## src/rtl/last_block_packer.sv

```systemverilog
// last_block_packer: packs LANE_BYTES-wide beats into BLOCK_BYTES-wide blocks with a byte mask, a byte count
// and zero or PKCS#7 padding of each message's final block, including the extra full pad block.
module last_block_packer #(
    parameter  int BLOCK_BYTES = 16,
    parameter  int LANE_BYTES  = 4,
    localparam int NW          = $clog2(LANE_BYTES + 1),
    localparam int CW          = $clog2(BLOCK_BYTES + 1)
) (
    input  logic                     clk,
    input  logic                     rst,
    input  logic                     in_valid,
    output logic                     in_ready,
    input  logic [8*LANE_BYTES-1:0]  in_data,
    input  logic [NW-1:0]            in_nbytes,
    input  logic                     in_last,
    input  logic                     pad_mode,
    output logic                     out_valid,
    input  logic                     out_ready,
    output logic [8*BLOCK_BYTES-1:0] out_data,
    output logic [BLOCK_BYTES-1:0]   out_mask,
    output logic [CW-1:0]            out_count,
    output logic                     out_last
);
    typedef enum logic [1:0] {FILL, HOLD, PADBLK} state_e;

    state_e                   state_q, state_d;
    logic [CW-1:0]            fill_q, fill_d, count_q, count_d, cnt;
    logic                     pend_q, pend_d, last_q, last_d;
    logic [8*BLOCK_BYTES-1:0] data_q, data_d, blk;
    logic [BLOCK_BYTES-1:0]   mask_q, mask_d, msk;
    logic [7:0]               acc_q [BLOCK_BYTES];
    logic [7:0]               merged [BLOCK_BYTES];
    logic [NW-1:0]            nb;
    logic [7:0]               pad;
    logic                     fire, done, pkcs_full, padblk_load;

    always_ff @(posedge clk or posedge rst) begin
        if (rst) state_q <= FILL;
        else     state_q <= state_d;
    end

    always_comb begin
        state_d = state_q == FILL ? (done ? HOLD : FILL)
                : !out_ready ? state_q
                : (state_q == HOLD && pend_q) ? PADBLK : FILL;
    end

    always_comb begin
        in_ready  = state_q == FILL;
        out_valid = state_q != FILL;
    end

    // Short beats mid-message count as full lanes; empty ones are dropped without moving fill.
    always_comb begin
        nb          = in_last ? (in_nbytes > NW'(LANE_BYTES) ? NW'(LANE_BYTES) : in_nbytes)
                    : (in_nbytes == '0 ? '0 : NW'(LANE_BYTES));
        fire        = in_valid && in_ready;
        cnt         = fill_q + CW'(nb);
        done        = fire && (in_last || (nb != '0 && cnt == CW'(BLOCK_BYTES)));
        pkcs_full   = pad_mode && cnt == CW'(BLOCK_BYTES);
        pad         = pad_mode ? 8'(CW'(BLOCK_BYTES) - cnt) : 8'h00;
        padblk_load = state_q == HOLD && out_ready && pend_q;
        blk         = '0;
        msk         = '0;
        for (int i = 0; i < BLOCK_BYTES; i++) begin
            merged[i] = acc_q[i];
            for (int j = 0; j < LANE_BYTES; j++)
                if (fill_q + CW'(j) == CW'(i)) merged[i] = in_data[8*(LANE_BYTES-j)-1 -: 8];
            msk[i]                        = CW'(i) < cnt;
            blk[8*(BLOCK_BYTES-i)-1 -: 8] = msk[i] ? merged[i] : pad;
        end
        fill_d  = done ? '0 : (fire && nb != '0) ? fill_q + CW'(LANE_BYTES) : fill_q;
        pend_d  = done ? in_last && pkcs_full : (state_q == PADBLK && out_ready) ? 1'b0 : pend_q;
        data_d  = done ? blk : padblk_load ? {BLOCK_BYTES{8'(BLOCK_BYTES)}} : data_q;
        mask_d  = done ? msk : padblk_load ? '0 : mask_q;
        count_d = done ? cnt : padblk_load ? '0 : count_q;
        last_d  = done ? in_last && !pkcs_full : padblk_load ? 1'b1 : last_q;
    end

    always_ff @(posedge clk or posedge rst) begin
        if (rst) begin
            fill_q  <= '0;
            pend_q  <= 1'b0;
            data_q  <= '0;
            mask_q  <= '0;
            count_q <= '0;
            last_q  <= 1'b0;
        end else begin
            fill_q  <= fill_d;
            pend_q  <= pend_d;
            data_q  <= data_d;
            mask_q  <= mask_d;
            count_q <= count_d;
            last_q  <= last_d;
        end
    end

    // Stale bytes are harmless: everything at or above the count is replaced by padding.
    always_ff @(posedge clk) begin
        if (fire) acc_q <= merged;
    end

    assign out_data  = data_q;
    assign out_mask  = mask_q;
    assign out_count = count_q;
    assign out_last  = last_q;
endmodule

```

## config.mk

```make
export PLATFORM = asap7
export DESIGN_NAME = last_block_packer
export DESIGN_NICKNAME = d
export VERILOG_FILES = /design/src/rtl/last_block_packer.sv
export SDC_FILE = /design/constraint.sdc
export NUM_CORES = 1
export LEC_CHECK = 0
export ABC_AREA = 1
export BUFFER_PORTS_ARGS = -buffer_cell BUFx2_ASAP7_75t_R
export CELL_PAD_IN_SITES_DETAIL_PLACEMENT = 1
export CELL_PAD_IN_SITES_GLOBAL_PLACEMENT = 1
export CORE_UTILIZATION = 30
export CORNER = BC
export DETAILED_ROUTE_END_ITERATION = 7
export GPL_TIMING_DRIVEN = 0
export PLACE_DENSITY_LB_ADDON = 0.12
export SLEW_MARGIN = 20
export SYNTH_ARGS = -nofsm -noshare
export SYNTH_HDL_FRONTEND = slang
export SYNTH_SLANG_ARGS = --single-unit
export TNS_END_PERCENT = 10
```

## constraint.sdc

```tcl
# times in ps, capacitances in fF
create_clock -name clk -period 450 [get_ports clk]
set_clock_uncertainty 20 [all_clocks]
set_input_delay 45 -clock clk [delete_from_list [all_inputs] [get_ports clk]]
set_output_delay 45 -clock clk [all_outputs]
set_load 5 [all_outputs]
```

# Word level (Yosys, flattened, before mapping)
# Index checks and enable logic that the tools add are counted.
# word_totals
regBits,286
output_inout_bits,152
# classes
magnitude_cmp,17
n_mux,100
n_reduce_logical,25
add_sub_neg,6
eq_ne,63
# ops
operator,count
8-bit 2-to-1 mux,81
128-bit 2-to-1 mux,2
"5-bit by 4-bit == test with 1-bit output, second input constant",32
"5-bit by 3-bit == test with 1-bit output, second input constant",16
"5-bit by 2-bit == test with 1-bit output, second input constant",8
"4-bit by 5-bit < comparator with 1-bit output, first input constant",8
16-bit 2-to-1 mux,2
"5-bit by 1-bit == test with 1-bit output, second input constant",4
5-bit logical NOT,4
"3-bit by 5-bit < comparator with 1-bit output, first input constant",4
5-bit 2-to-1 mux,4
1-bit logical AND,11
"5-bit by 2-bit adder with 5-bit output, second input constant",2
"1-bit by 5-bit < comparator with 1-bit output, first input constant",2
"2-bit by 5-bit < comparator with 1-bit output, first input constant",2
2-bit nonzero test,5
3-bit 2-to-1 mux,3
2-bit 2-to-1 mux,3
"5-bit by 5-bit subtractor with 6-bit output, first input constant",1
"5-bit by 1-bit adder with 5-bit output, second input constant",1
5-bit by 3-bit adder with 5-bit output,1
"5-bit by 3-bit adder with 5-bit output, second input constant",1
"5-bit == test, second input constant",1
1-bit 2-to-1 mux,5
8 further kinds,8

# Depth between registers and ports, before layout
# Gate-level depths: netlist of the first run.
# logic_depth
depth_word,10
depth_mapped,15
ltp_nobuf,12

# Worst setup path before layout of the first run
# OpenSTA, ideal clock, no wires.
# synth_path
path_kind,input port to flip-flop
from,in in_nbytes[1]
to,"reg data_q[105], in the netlist out_data[105]"
n_path_buf,4
arrival_ps,293.7
t_required_ps,414.6
path_stages,14
path_slack_ps,120.9
cell_sequence,BUFx3 > NOR2x1 > OAI21x1 > FAx1 > BUFx2 > NAND2x1 > NOR2x1 > NAND2x1 > OAI21x1 > NOR2x1 > BUFx4f > BUFx6f > NAND2x1 > OAI21x1
# synth_via
elab_chain_cells,9
elab_cells_between_ends,17
# synth_rtl
item,line_no,text
start: declaration,14,"input logic [NW-1:0] in_nbytes,"
3-bit greater-than comparator / 3-bit logical NOT (equally long branches),"55, 56",
"3-bit 2-to-1 mux, on equally long branches","55, 56",
3-bit 2-to-1 mux *,55,nb = in_last ? (in_nbytes > NW'(LANE_BYTES) ? NW'(LANE_BYTES) : in_nbytes)
branches (longest 6 deep; another with 5-bit by 5-bit subtractor with 6-bit output),-,
end signal: assignment,91,data_q <= data_d;
end: declaration,29,"logic [8*BLOCK_BYTES-1:0] data_q, data_d, blk;"
# Mark *: on every way between the ends.
# A chain may end at the register's enable or synchronous reset.

# Worst setup path in the final report of the first run
# layout_path
from,reg fill_q[2]
to,"reg data_q[89], in the netlist out_data[89]"
# layout_via
elab_chain_cells,7
elab_cells_between_ends,20
# layout_rtl
item,line_no,text
start: declaration,27,"logic [CW-1:0] fill_q, fill_d, count_q, count_d, cnt;"
start signal: assignment,89,fill_q <= fill_d;
5-bit by 1-bit adder with 5-bit output / 5-bit by 3-bit == test with 1-bit output (equally long branches),68,if (fill_q + CW'(j) == CW'(i)) merged[i] = in_data[8*(LANE_BYTES-j)-1 -: 8];
5-bit by 3-bit == test with 1-bit output / 8-bit 2-to-1 mux (equally long branches),68,
8-bit 2-to-1 mux (3 in series),68,
8-bit 2-to-1 mux,70,blk[8*(BLOCK_BYTES-i)-1 -: 8] = msk[i] ? merged[i] : pad;
128-bit 2-to-1 mux,74,data_d = done ? blk : padblk_load ? {BLOCK_BYTES{8'(BLOCK_BYTES)}} : data_q;
# Several ways; a longest one is shown, not always the timed one.

==> results of run 1 <==
## stage by stage
step / cell area [um^2] / setup WS (ps) / std cells / setup TNS, ps / hold WS (ps)
2_1_floorplan: 218.3 / 94.36 / 1787 / 0 / 16.17
3_3_place_gp: 239.4 / -35.85 / 2224 / -3114 / 17.50
3_5_place_dp: 240.4 / 60.78 / 2227 / 0 / 17.54
4_1_cts: 251.0 / 70.45 / 2305 / 0 / 0.07154
5_1_grt: 251.0 / 56.23 / 2305 / 0 / 1.879
6_report: 251.0 / 59.70 / 2305 / 0 / 2.687
## cell type report
cell class	count	area, um^2
clock inverter	6	0.6561
tap	246	7.173
sequential	283	96.08
inverter	289	12.71
fill	4257	450.6
clock buffer	26	6.619
timing repair buffer	240	18.24
buffer	92	7.057
tie	156	6.823
multi-input combinational	967	95.64
## placed cells by master, fill, tap and decap left out, types with 15 or more instances in the layout
cell type,count
OAI21x1,132
AO21x1,157
AOI21x1,15
BUFx2,321
OAI22x1,57
DFFASRHQNx1,155
DFFHQNx1,128
NAND2x1,205
TIEHIx1,155
NOR2x1,221
BUFx16f,19
OA21x2,123
INVx1,285
AND3x1,22
## worst reg2reg max path, stage by stage (launching register included)
cell	delay, ps
DFFASRHQNx1	61
INVx1	29
FAx1	34
BUFx2	32
OAI21x1	13
NOR2x1	14
NAND2x1	12
NOR2x1	12
AOI21x1	11
BUFx3	22
NAND2x2	18
BUFx3	38
BUFx3	45
OAI21x1	16
## sequential cells by signal (all words and copies together), names as in the netlist
| name | count |
|---|---|
| acc_q | 128 |
| fill_q | 3 |
| out_count | 5 |
| out_data | 128 |
| out_last | 1 |
| out_mask | 15 |
| pend_q | 1 |
| state_q | 2 |
## layer usage
metal | vias up | GRT usage
M6 | 0 | 0
M5 | 0 | 0.01973
M1 | 5790 | -
M4 | 145 | 0.01917
M3 | 712 | 0.1962
M7 | - | 0
M2 | 9251 | 0.2382
## repair_timing
action	4_1_cts	5_1_grt
hold buffers	46	0
endpoints found under the hold margin	190	0
setup buffers	0	0
setup endpoints to repair	0	0
## power by group
group	total (uW)	switching [uW]	internal, uW
combinational	3370	2100	1280
sequential	1880	297	1580
clock	784	369	415
## cells by family after synthesis
group | Yosys count
AOI/OAI and AO/OA | 494
and+or+nand+nor | 469
buffers and inverters | 381
DFF | 283
xor gates and xnor gates | 3
other | 2
adders and majority gates | 1
## cell usage after synthesis (2+ instances only)
| master | n | area share |
|---|---|---|
| NAND3x1 | 5 | 0.0038 |
| OAI22x1 | 57 | 0.039 |
| AND3x1 | 22 | 0.0091 |
| INVx2 | 3 | 0.00083 |
| AO21x1 | 157 | 0.065 |
| OA21x2 | 123 | 0.059 |
| AOI21x1 | 15 | 0.0083 |
| AND2x2 | 8 | 0.0033 |
| BUFx3 | 7 | 0.0029 |
| NOR3x1 | 3 | 0.0023 |
| XOR2x2 | 2 | 0.0015 |
| BUFx2 | 80 | 0.028 |
| DFFASRHQNx1 | 155 | 0.28 |
| BUFx4f | 4 | 0.0022 |
| OAI21x1 | 132 | 0.073 |
| DFFHQNx1 | 128 | 0.18 |
| INVx1 | 286 | 0.059 |
| AOI22x1 | 8 | 0.0055 |
| NAND2x1 | 205 | 0.085 |
| NOR2x1 | 221 | 0.091 |
## final timing paths
path,from,to,slack (ps)
max,fill_q[2],out_data[89],60
max in group asynchronous,rst,out_data[35],303
min in group asynchronous,rst,out_data[97],6
min reg2reg,out_data[122],out_data[122],17
max reg2reg,fill_q[2],out_data[89],60
min,in_last,out_last,3
==> impl_metrics.yaml, run 1 <==
status:
  run_status: "complete, no violations"
floorplan:
  dieHeight_um: 28.56
  fp-row-count: 98
  initial_core_util: 0.3016
  ios: 193
  die-area_um2: 815.4
  core_area_um2: 701.6
  dieWidth_um: 28.56
routing:
  dr.pass1.iters: 4
  vias: 15900
  dr_wl_m4_um: 437
  top_layer: "M5"
  via_per_inst: 6.897
  drc: 0
  final_antenna_net_count: 0
  wl_per_cell_um: 2.925
  routed_wl_mm: 6.743
  wl_m2_mm: 2.872
  drtIter0Drc: 276
  wl_m3_mm: 3.251
synthesis:
  ys_seq_area_frac: 0.4542
  synth_compound_area_frac: 0.2516
  netlist_instances: 1633
  synth-xor-area-share: 0.002274
  async_flop_share: 0.5477
  netlist_area_um2: 211.6
  ys_ff_latch: 283
  yosys.area_share.simple: 0.1973
  synthAdderAreaFrac: 0.0009649
  ys.flop_type: "DFFASRHQNx1"
  ys_warn_count: 1
  synth_comb_area_leader: "compound AO/OA/AOI/OAI gates"
  avgSynthCellArea_um2: 0.1296
  yosysUniqueCellTypes: 32
worst_setup_path:
  path_delay_family: "buffers and inverters"
  r2r_cells: 13
  worstPathArrival_ps: 422
  critical_path_peak_fanout: 10
  crit_chain: "INVx1 > FAx1 > BUFx2 > OAI21x1 > NOR2x1 > NAND2x1 > NOR2x1 > AOI21x1 > BUFx3 > NAND2x2 > BUFx3 > BUFx3 > OAI21x1"
  max_stage_delay_ps: 61
  cp_num_buf_inv: 5
  end_kind: "flop"
  worstSetupPathType: "flop to flop"
  crit_required_ps: 482
  path_depth: 13
  worst_path_most_repeated_cell: "BUFx3"
  start_kind: "flop"
  critical_path.slowest_cell: "DFFASRHQNx1"
sta:
  max_freq_mhz: 2562
  min_period_ps: 390.3
  timing.final.setup_violations: 0
  period_share: 0.8673
  hold_viol: 0
  worst_pin_slew_ps: 118.1
  slew_headroom: 0.6308
  rsz0062_at_grt: "no"
  slew_violations: 0
power:
  powerDensity_nw_per_um2: 24060
  finalPower_uw: 6038
  power.leakage_uw: 0.1241
  ir_worst_vdd_mv: 6.480
layout:
  n_antenna_cell: 0
  nNetsFinal: 2089
  drive_gt1_frac: 0.2453
  post-route-util: 0.3578
  area_growth_pct: 18.65
global_routing:
  grt_pass1_wl_mm: 9.637
  grt_pass1_vias: 14830
  grt_overflow_total: 0
  grt_use_total: 0.09719
  grt_max_degree: 47
cts:
  clockRootBuffer: "BUFx8"
  cts.sink_count: 283
  cts_resized: 0
  clockBufferDepth: 3
  clock_latency_ps: 68
  cts_tree: "done"
  clk_pin_slew_ps: 14
  htreeDepth: 1
  numCtsBuffers: 18
hold_path:
  min_delay_path_depth: 5
  min_path_type: "input pin to flop"
run:
  maxCapViolCount: 0
placed_design:
  gp_congestion: 0.5830
  hpwlAfterDp_mm: 5.228
  io_buffers: 191
(Power assumes the default switching activity.)
==> inputs of run 2 (changes only) <==
--- a/config.mk
+++ b/config.mk
@@ -14,6 +14,7 @@
 export DETAILED_ROUTE_END_ITERATION = 7
 export GPL_TIMING_DRIVEN = 0
 export PLACE_DENSITY_LB_ADDON = 0.12
+export RECOVER_POWER = 25
 export SLEW_MARGIN = 20
 export SYNTH_ARGS = -nofsm -noshare
 export SYNTH_HDL_FRONTEND = slang
==> run 2 against run 1 <==
  * Register-to-register slack barely moved
  * Count of clock-buffer cells in the layout did not move
  * First-iteration DRC count fell by 7.2%
  * Setup slack got worse by 1.2 ps
  * Non-clock buffer count did not move
  * Critical endpoint unchanged
==> impl_metrics.yaml, run 2 (synthesis results as in run 1) <==
status:
  run_status: "complete, no violations"
power:
  swShare: 0.4577
  p_int_uw: 3274
  seqPwrFrac: 0.311
  powerDensity_nw_per_um2: 24120
  pwr-share-comb: 0.559
  finalPower_uw: 6037
  ir_worst_vdd_mv: 6.487
  power.leakage_uw: 0.1233
  p_sw_uw: 2763
  clockPowerShare: 0.130
worst_setup_path:
  path_depth: 13
  worst_path_most_repeated_cell: "BUFx3"
  critical_path_peak_fanout: 10
  max_stage_delay_ps: 61
  worstSetupPathType: "flop to flop"
  reg2reg_slack_ps: 59
  timing.rr.start: "fill_q[2]"
  start_kind: "flop"
  critical_path.slowest_cell: "DFFASRHQNx1"
  r2r-end: "out_data[89]"
  crit_chain: "INVx1 > FAx1 > BUFx2 > OAI21x1 > NOR2x1 > NAND2x1 > NOR2x1 > AOI21x1 > BUFx3 > NAND2x2 > BUFx3 > BUFx3 > OAI21x1"
  end_kind: "flop"
  crit_end: "out_data[89]"
  crit_required_ps: 482
  worstPathArrival_ps: 423
  path_delay_family: "buffers and inverters"
  cp_num_buf_inv: 5
  r2r_cells: 13
  startpoint: "fill_q[2]"
layout:
  stdcell_count: 2305
  n_antenna_cell: 0
  nNetsFinal: 2089
  final_cell_mix: "324 x BUFx2, 286 x INVx1, 221 x NOR2x1"
  final_common_cell: "BUFx2"
  fin_area_um2: 250.2
  area_growth_pct: 18.28
  drive_gt1_frac: 0.2448
sta:
  max_freq_mhz: 2554
  timing.final.setup_violations: 0
  min_period_ps: 391.5
  fin_setup_tns_ps: 0
  slew_violations: 0
  hold_viol: 0
  worst_pin_slew_ps: 176.0
  rsz0062_at_grt: "no"
  slew_headroom: 0.4501
  period_share: 0.8699
  setup_ws_ps: 58.53
routing:
  dr.pass1.iters: 4
  wl_per_cell_um: 2.928
  drc: 0
  drtIter0Drc: 256
  final_antenna_net_count: 0
  routed_wl_mm: 6.750
  vias: 15930
  via_per_inst: 6.913
placed_design:
  dpl.cell_count: 2227
  io_buffers: 191
  dpl_cell_area_um2: 240.4
  hpwlAfterDp_mm: 5.228
  place_ws_ps: 60.78
  gp_congestion: 0.5830
floorplan:
  initial_core_util: 0.3016
  dieWidth_um: 28.56
  die-area_um2: 815.4
  dieHeight_um: 28.56
  ios: 193
  core_area_um2: 701.6
  fp-row-count: 98
run:
  maxCapViolCount: 0
global_routing:
  grt_use_total: 0.09719
  grt_max_degree: 47
  grt_pass1_wl_mm: 9.637
  grt_pass1_vias: 14830
  grt_overflow_total: 0
cts:
  cts_resized: 0
  clockBufferDepth: 3
  clockRootBuffer: "BUFx8"
  clock_latency_ps: 69
  htreeDepth: 1
  cts.sink_count: 283
  clk_pin_slew_ps: 14
  numCtsBuffers: 18
  cts_tree: "done"
hold_path:
  min_path_type: "input pin to flop"
## run 2: layout make-up
cell class | count | area [um^2]
fillers | 4258 | 451.3
flip-flops and latches | 283 | 96.08
multi-input cells | 967 | 95.64
repair buffers | 240 | 17.50
inverters | 289 | 12.68
well taps | 246 | 7.173
plain buffers | 92 | 7.057
tie cells | 156 | 6.823
clock buffers | 26 | 6.619
clock inverters | 6 | 0.6561
## run 2: worst register-to-register path, stage delays in order, from the launching register on
cell	delay (ps)
DFFASRHQNx1	61
INVx1	29
FAx1	35
BUFx2	32
OAI21x1	13
NOR2x1	14
NAND2x1	12
NOR2x1	12
AOI21x1	11
BUFx3	22
NAND2x2	19
BUFx3	38
BUFx3	45
OAI21x1	16
## run 2: repair_timing
action / CTS / global route
hold buffers: 46 / 0
endpoints found under the setup margin: 0 / 0
setup buffers: 0 / 0
endpoints found under the hold margin: 190 / 0
## run 2: worst min path at each step
stage	start	end	cells past startpoint	slack [ps]
after floorplan	out_data[117]	out_data[117]	1	16
after global routing	in_data[31]	out_data[63]	5	2
after CTS	in_data[6]	out_data[6]	5	0.07
final	in_last	out_last	5	3
after global placement	out_data[2]	out_data[2]	1	17
after detailed placement	out_data[122]	out_data[122]	1	18
## run 2: stage by stage
| step | utilization | hold WS, ps |
|---|---|---|
| after global placement | 0.3412 | 17.50 |
| final | 0.3567 | 2.679 |
| after detailed placement | 0.3426 | 17.54 |
| after floorplan | - | 16.17 |
| after global routing | 0.3567 | 1.879 |
| after CTS | 0.3578 | 0.07154 |
## run 2: power by group through the flow
stage / registers (uW) / logic, uW / clock network (uW)
final: 1880 / 3370 / 784
after global routing: 1900 / 3530 / 819
after CTS: 1880 / 3400 / 794
after global placement: 1910 / 3350 / 0
after detailed placement: 1910 / 3370 / 0
after floorplan: 1880 / 2710 / 0
## run 2: routing by layer
layer / share of wire / vias up / track usage / wire (um)
M3: 0.48 / 725 / 0.1962 / 3252
M4: 0.064 / 145 / 0.01917 / 432
M5: 0.028 / 0 / 0.01973 / 186
M1: - / 5790 / - / -
M7: 0 / - / 0 / 0
M6: 0 / 0 / 0 / 0
M2: 0.43 / 9274 / 0.2382 / 2879
==> inputs of run 3 (changes only) <==
--- a/config.mk
+++ b/config.mk
@@ -13,7 +13,7 @@
 export CORNER = BC
 export DETAILED_ROUTE_END_ITERATION = 7
 export GPL_TIMING_DRIVEN = 0
-export PLACE_DENSITY_LB_ADDON = 0.12
+export PLACE_DENSITY_LB_ADDON = 0.1
 export RECOVER_POWER = 25
 export SLEW_MARGIN = 20
 export SYNTH_ARGS = -nofsm -noshare
==> run 3 against run 2 <==
  * Flip-flop and latch count stayed put
  * Sequential share of layout area down 0.078 points
  * Hold slack improved by 1.6 ps
  * Global-route usage is 0.16 points higher
  * Die area unchanged
  * Non-clock buffer count down 2
  * Register-to-register slack better by 8 ps
  * Critical endpoint unchanged
==> impl_metrics.yaml, run 3 (synthesis results as in run 1) <==
worst_setup_path:
  start_kind: "flop"
  worstSetupPathType: "flop to flop"
  critical_path.slowest_cell: "DFFASRHQNx1"
  crit_required_ps: 482
  worstPathArrival_ps: 416
  critical_path_peak_fanout: 10
  max_stage_delay_ps: 60
  worst_path_most_repeated_cell: "BUFx3"
  crit_chain: "INVx1 > FAx1 > BUFx2 > OAI21x1 > NOR2x1 > NAND2x1 > NOR2x1 > AOI21x1 > BUFx3 > NAND2x2 > BUFx3 > BUFx3 > OAI21x1"
  end_kind: "flop"
floorplan:
  dieWidth_um: 28.56
  core_area_um2: 701.6
  dieHeight_um: 28.56
  fp-row-count: 98
  ios: 193
  initial_core_util: 0.3016
  die-area_um2: 815.4
routing:
  final_antenna_net_count: 0
  vias: 16040
  routed_wl_mm: 6.839
  dr.pass1.iters: 4
  drc: 0
  wl_per_cell_um: 2.970
  drtIter0Drc: 270
  via_per_inst: 6.964
layout:
  fin_area_um2: 250.7
  final_cell_mix: "319 x BUFx2, 285 x INVx1, 221 x NOR2x1"
  stdcell_count: 2303
  drive_gt1_frac: 0.2445
  area_growth_pct: 18.53
  final_common_cell: "BUFx2"
  n_antenna_cell: 0
  fillers: 4288
  post-route-util: 0.3574
  nNetsFinal: 2087
placed_design:
  gp_congestion: 0.5742
  dpl_cell_area_um2: 240.7
  dpl.cell_count: 2228
  io_buffers: 191
  hpwlAfterDp_mm: 5.287
cts:
  cts.sink_count: 283
  cts_tree: "done"
  clk_pin_slew_ps: 14
  cts_setup_buffers: 0
  clockBufferDepth: 3
  numCtsBuffers: 18
  clockRootBuffer: "BUFx8"
  htreeDepth: 1
  clock_latency_ps: 71
sta:
  max_freq_mhz: 2607
  timing.final.setup_violations: 0
  slew_headroom: 0.4313
  period_share: 0.8523
  rsz0062_at_grt: "no"
  fin_setup_tns_ps: 0
  slew_violations: 0
  hold_viol: 0
  worst_pin_slew_ps: 182.0
  min_period_ps: 383.5
global_routing:
  grt_pass1_vias: 15060
  use_m4: 0.01501
  use_m2: 0.2439
  grt_overflow_total: 0
  grt_use_total: 0.09877
  grt_pass1_wl_mm: 9.797
  busiest_layer: "M2"
  use_m3: 0.2014
  grt_max_degree: 44
power:
  pwr-share-comb: 0.553
  clockPowerShare: 0.139
  seqPwrFrac: 0.309
  finalPower_uw: 6097
  ir_worst_vdd_mv: 5.939
  p_int_uw: 3337
  powerDensity_nw_per_um2: 24320
  p_sw_uw: 2760
  power.leakage_uw: 0.1241
  swShare: 0.4527
hold_path:
  min_path_type: "input pin to flop"
status:
  run_status: "complete, no violations"
run:
  maxCapViolCount: 0
==> run 3: cell count changes in the layout (fill, tap and decap cells not counted), sizes merged <==
| cell | before | now |
|---|---|---|
| BUF | 358 | 357 |
| CKINVDC | 1 | 0 |
==> run 3: final timing paths <==
check,from,end,slack (ps),cells past startpoint
setup / recovery,fill_q[2],out_data[89],66,13
min in group asynchronous,rst,out_data[80],25,6
hold / removal,in_data[6],out_data[70],4,5
max in group asynchronous,rst,out_data[6],225,7
hold reg to reg,out_data[85],out_data[85],18,1
setup reg to reg,fill_q[2],out_data[89],66,13
==> run 3: cell type report <==
| class | count | area (um^2) | area share |
|---|---|---|---|
| Sequential cell | 283 | 96.08 | 0.3832 |
| Multi-Input combinational cell | 967 | 95.64 | 0.3814 |
| Timing Repair Buffer | 238 | 17.35 | 0.06919 |
| Inverter | 289 | 12.71 | 0.05070 |
| Clock buffer | 27 | 7.538 | 0.03006 |
| Tap cell | 246 | 7.173 | 0.02861 |
| Buffer | 92 | 7.057 | 0.02814 |
| Tie cell | 156 | 6.823 | 0.02721 |
| Clock inverter | 5 | 0.3645 | 0.001454 |
==> run 3: stage by stage <==
stage / hold WS [ps] / worst slack [ps]
6_report: 4.299 / 66.48
5_1_grt: 1.359 / 52.52
4_1_cts: 0.2565 / 72.09
3_5_place_dp: 17.88 / 60.54
3_3_place_gp: 17.43 / -43.71
2_1_floorplan: 16.17 / 94.36
==> run 3: worst max-delay path: cells and delay by family (launching register included) <==
| kind | cells | cell delay, ps |
|---|---|---|
| buffers and inverters | 5 | 142 |
| DFF | 1 | 60 |
| and+or+nand+nor | 4 | 55 |
| AOI/OAI and AO/OA | 3 | 35 |
| adders and majority gates | 1 | 33 |
==> run 3: routing by layer <==
layer	vias to the layer above	wire, um
M5	6	198
M2	9343	2967
M6	0	0
M7	-	0
M1	5786	-
M4	170	365
M3	733	3307
==> run 3: power groups by stage <==
stage	Sequential, uW	Combinational, uW	Clock, uW
global route	1910	3530	884
CTS	1890	3400	855
finish	1880	3370	845
global placement	1910	3360	0
detailed placement	1910	3380	0
floorplan	1880	2710	0
==> run 3: repair_timing <==
| item | 4_1_cts | 5_1_grt |
|---|---|---|
| hold buffers | 43 | 0 |
| endpoints found under the hold margin | 233 | 0 |
| resized for setup | 0 | 0 |
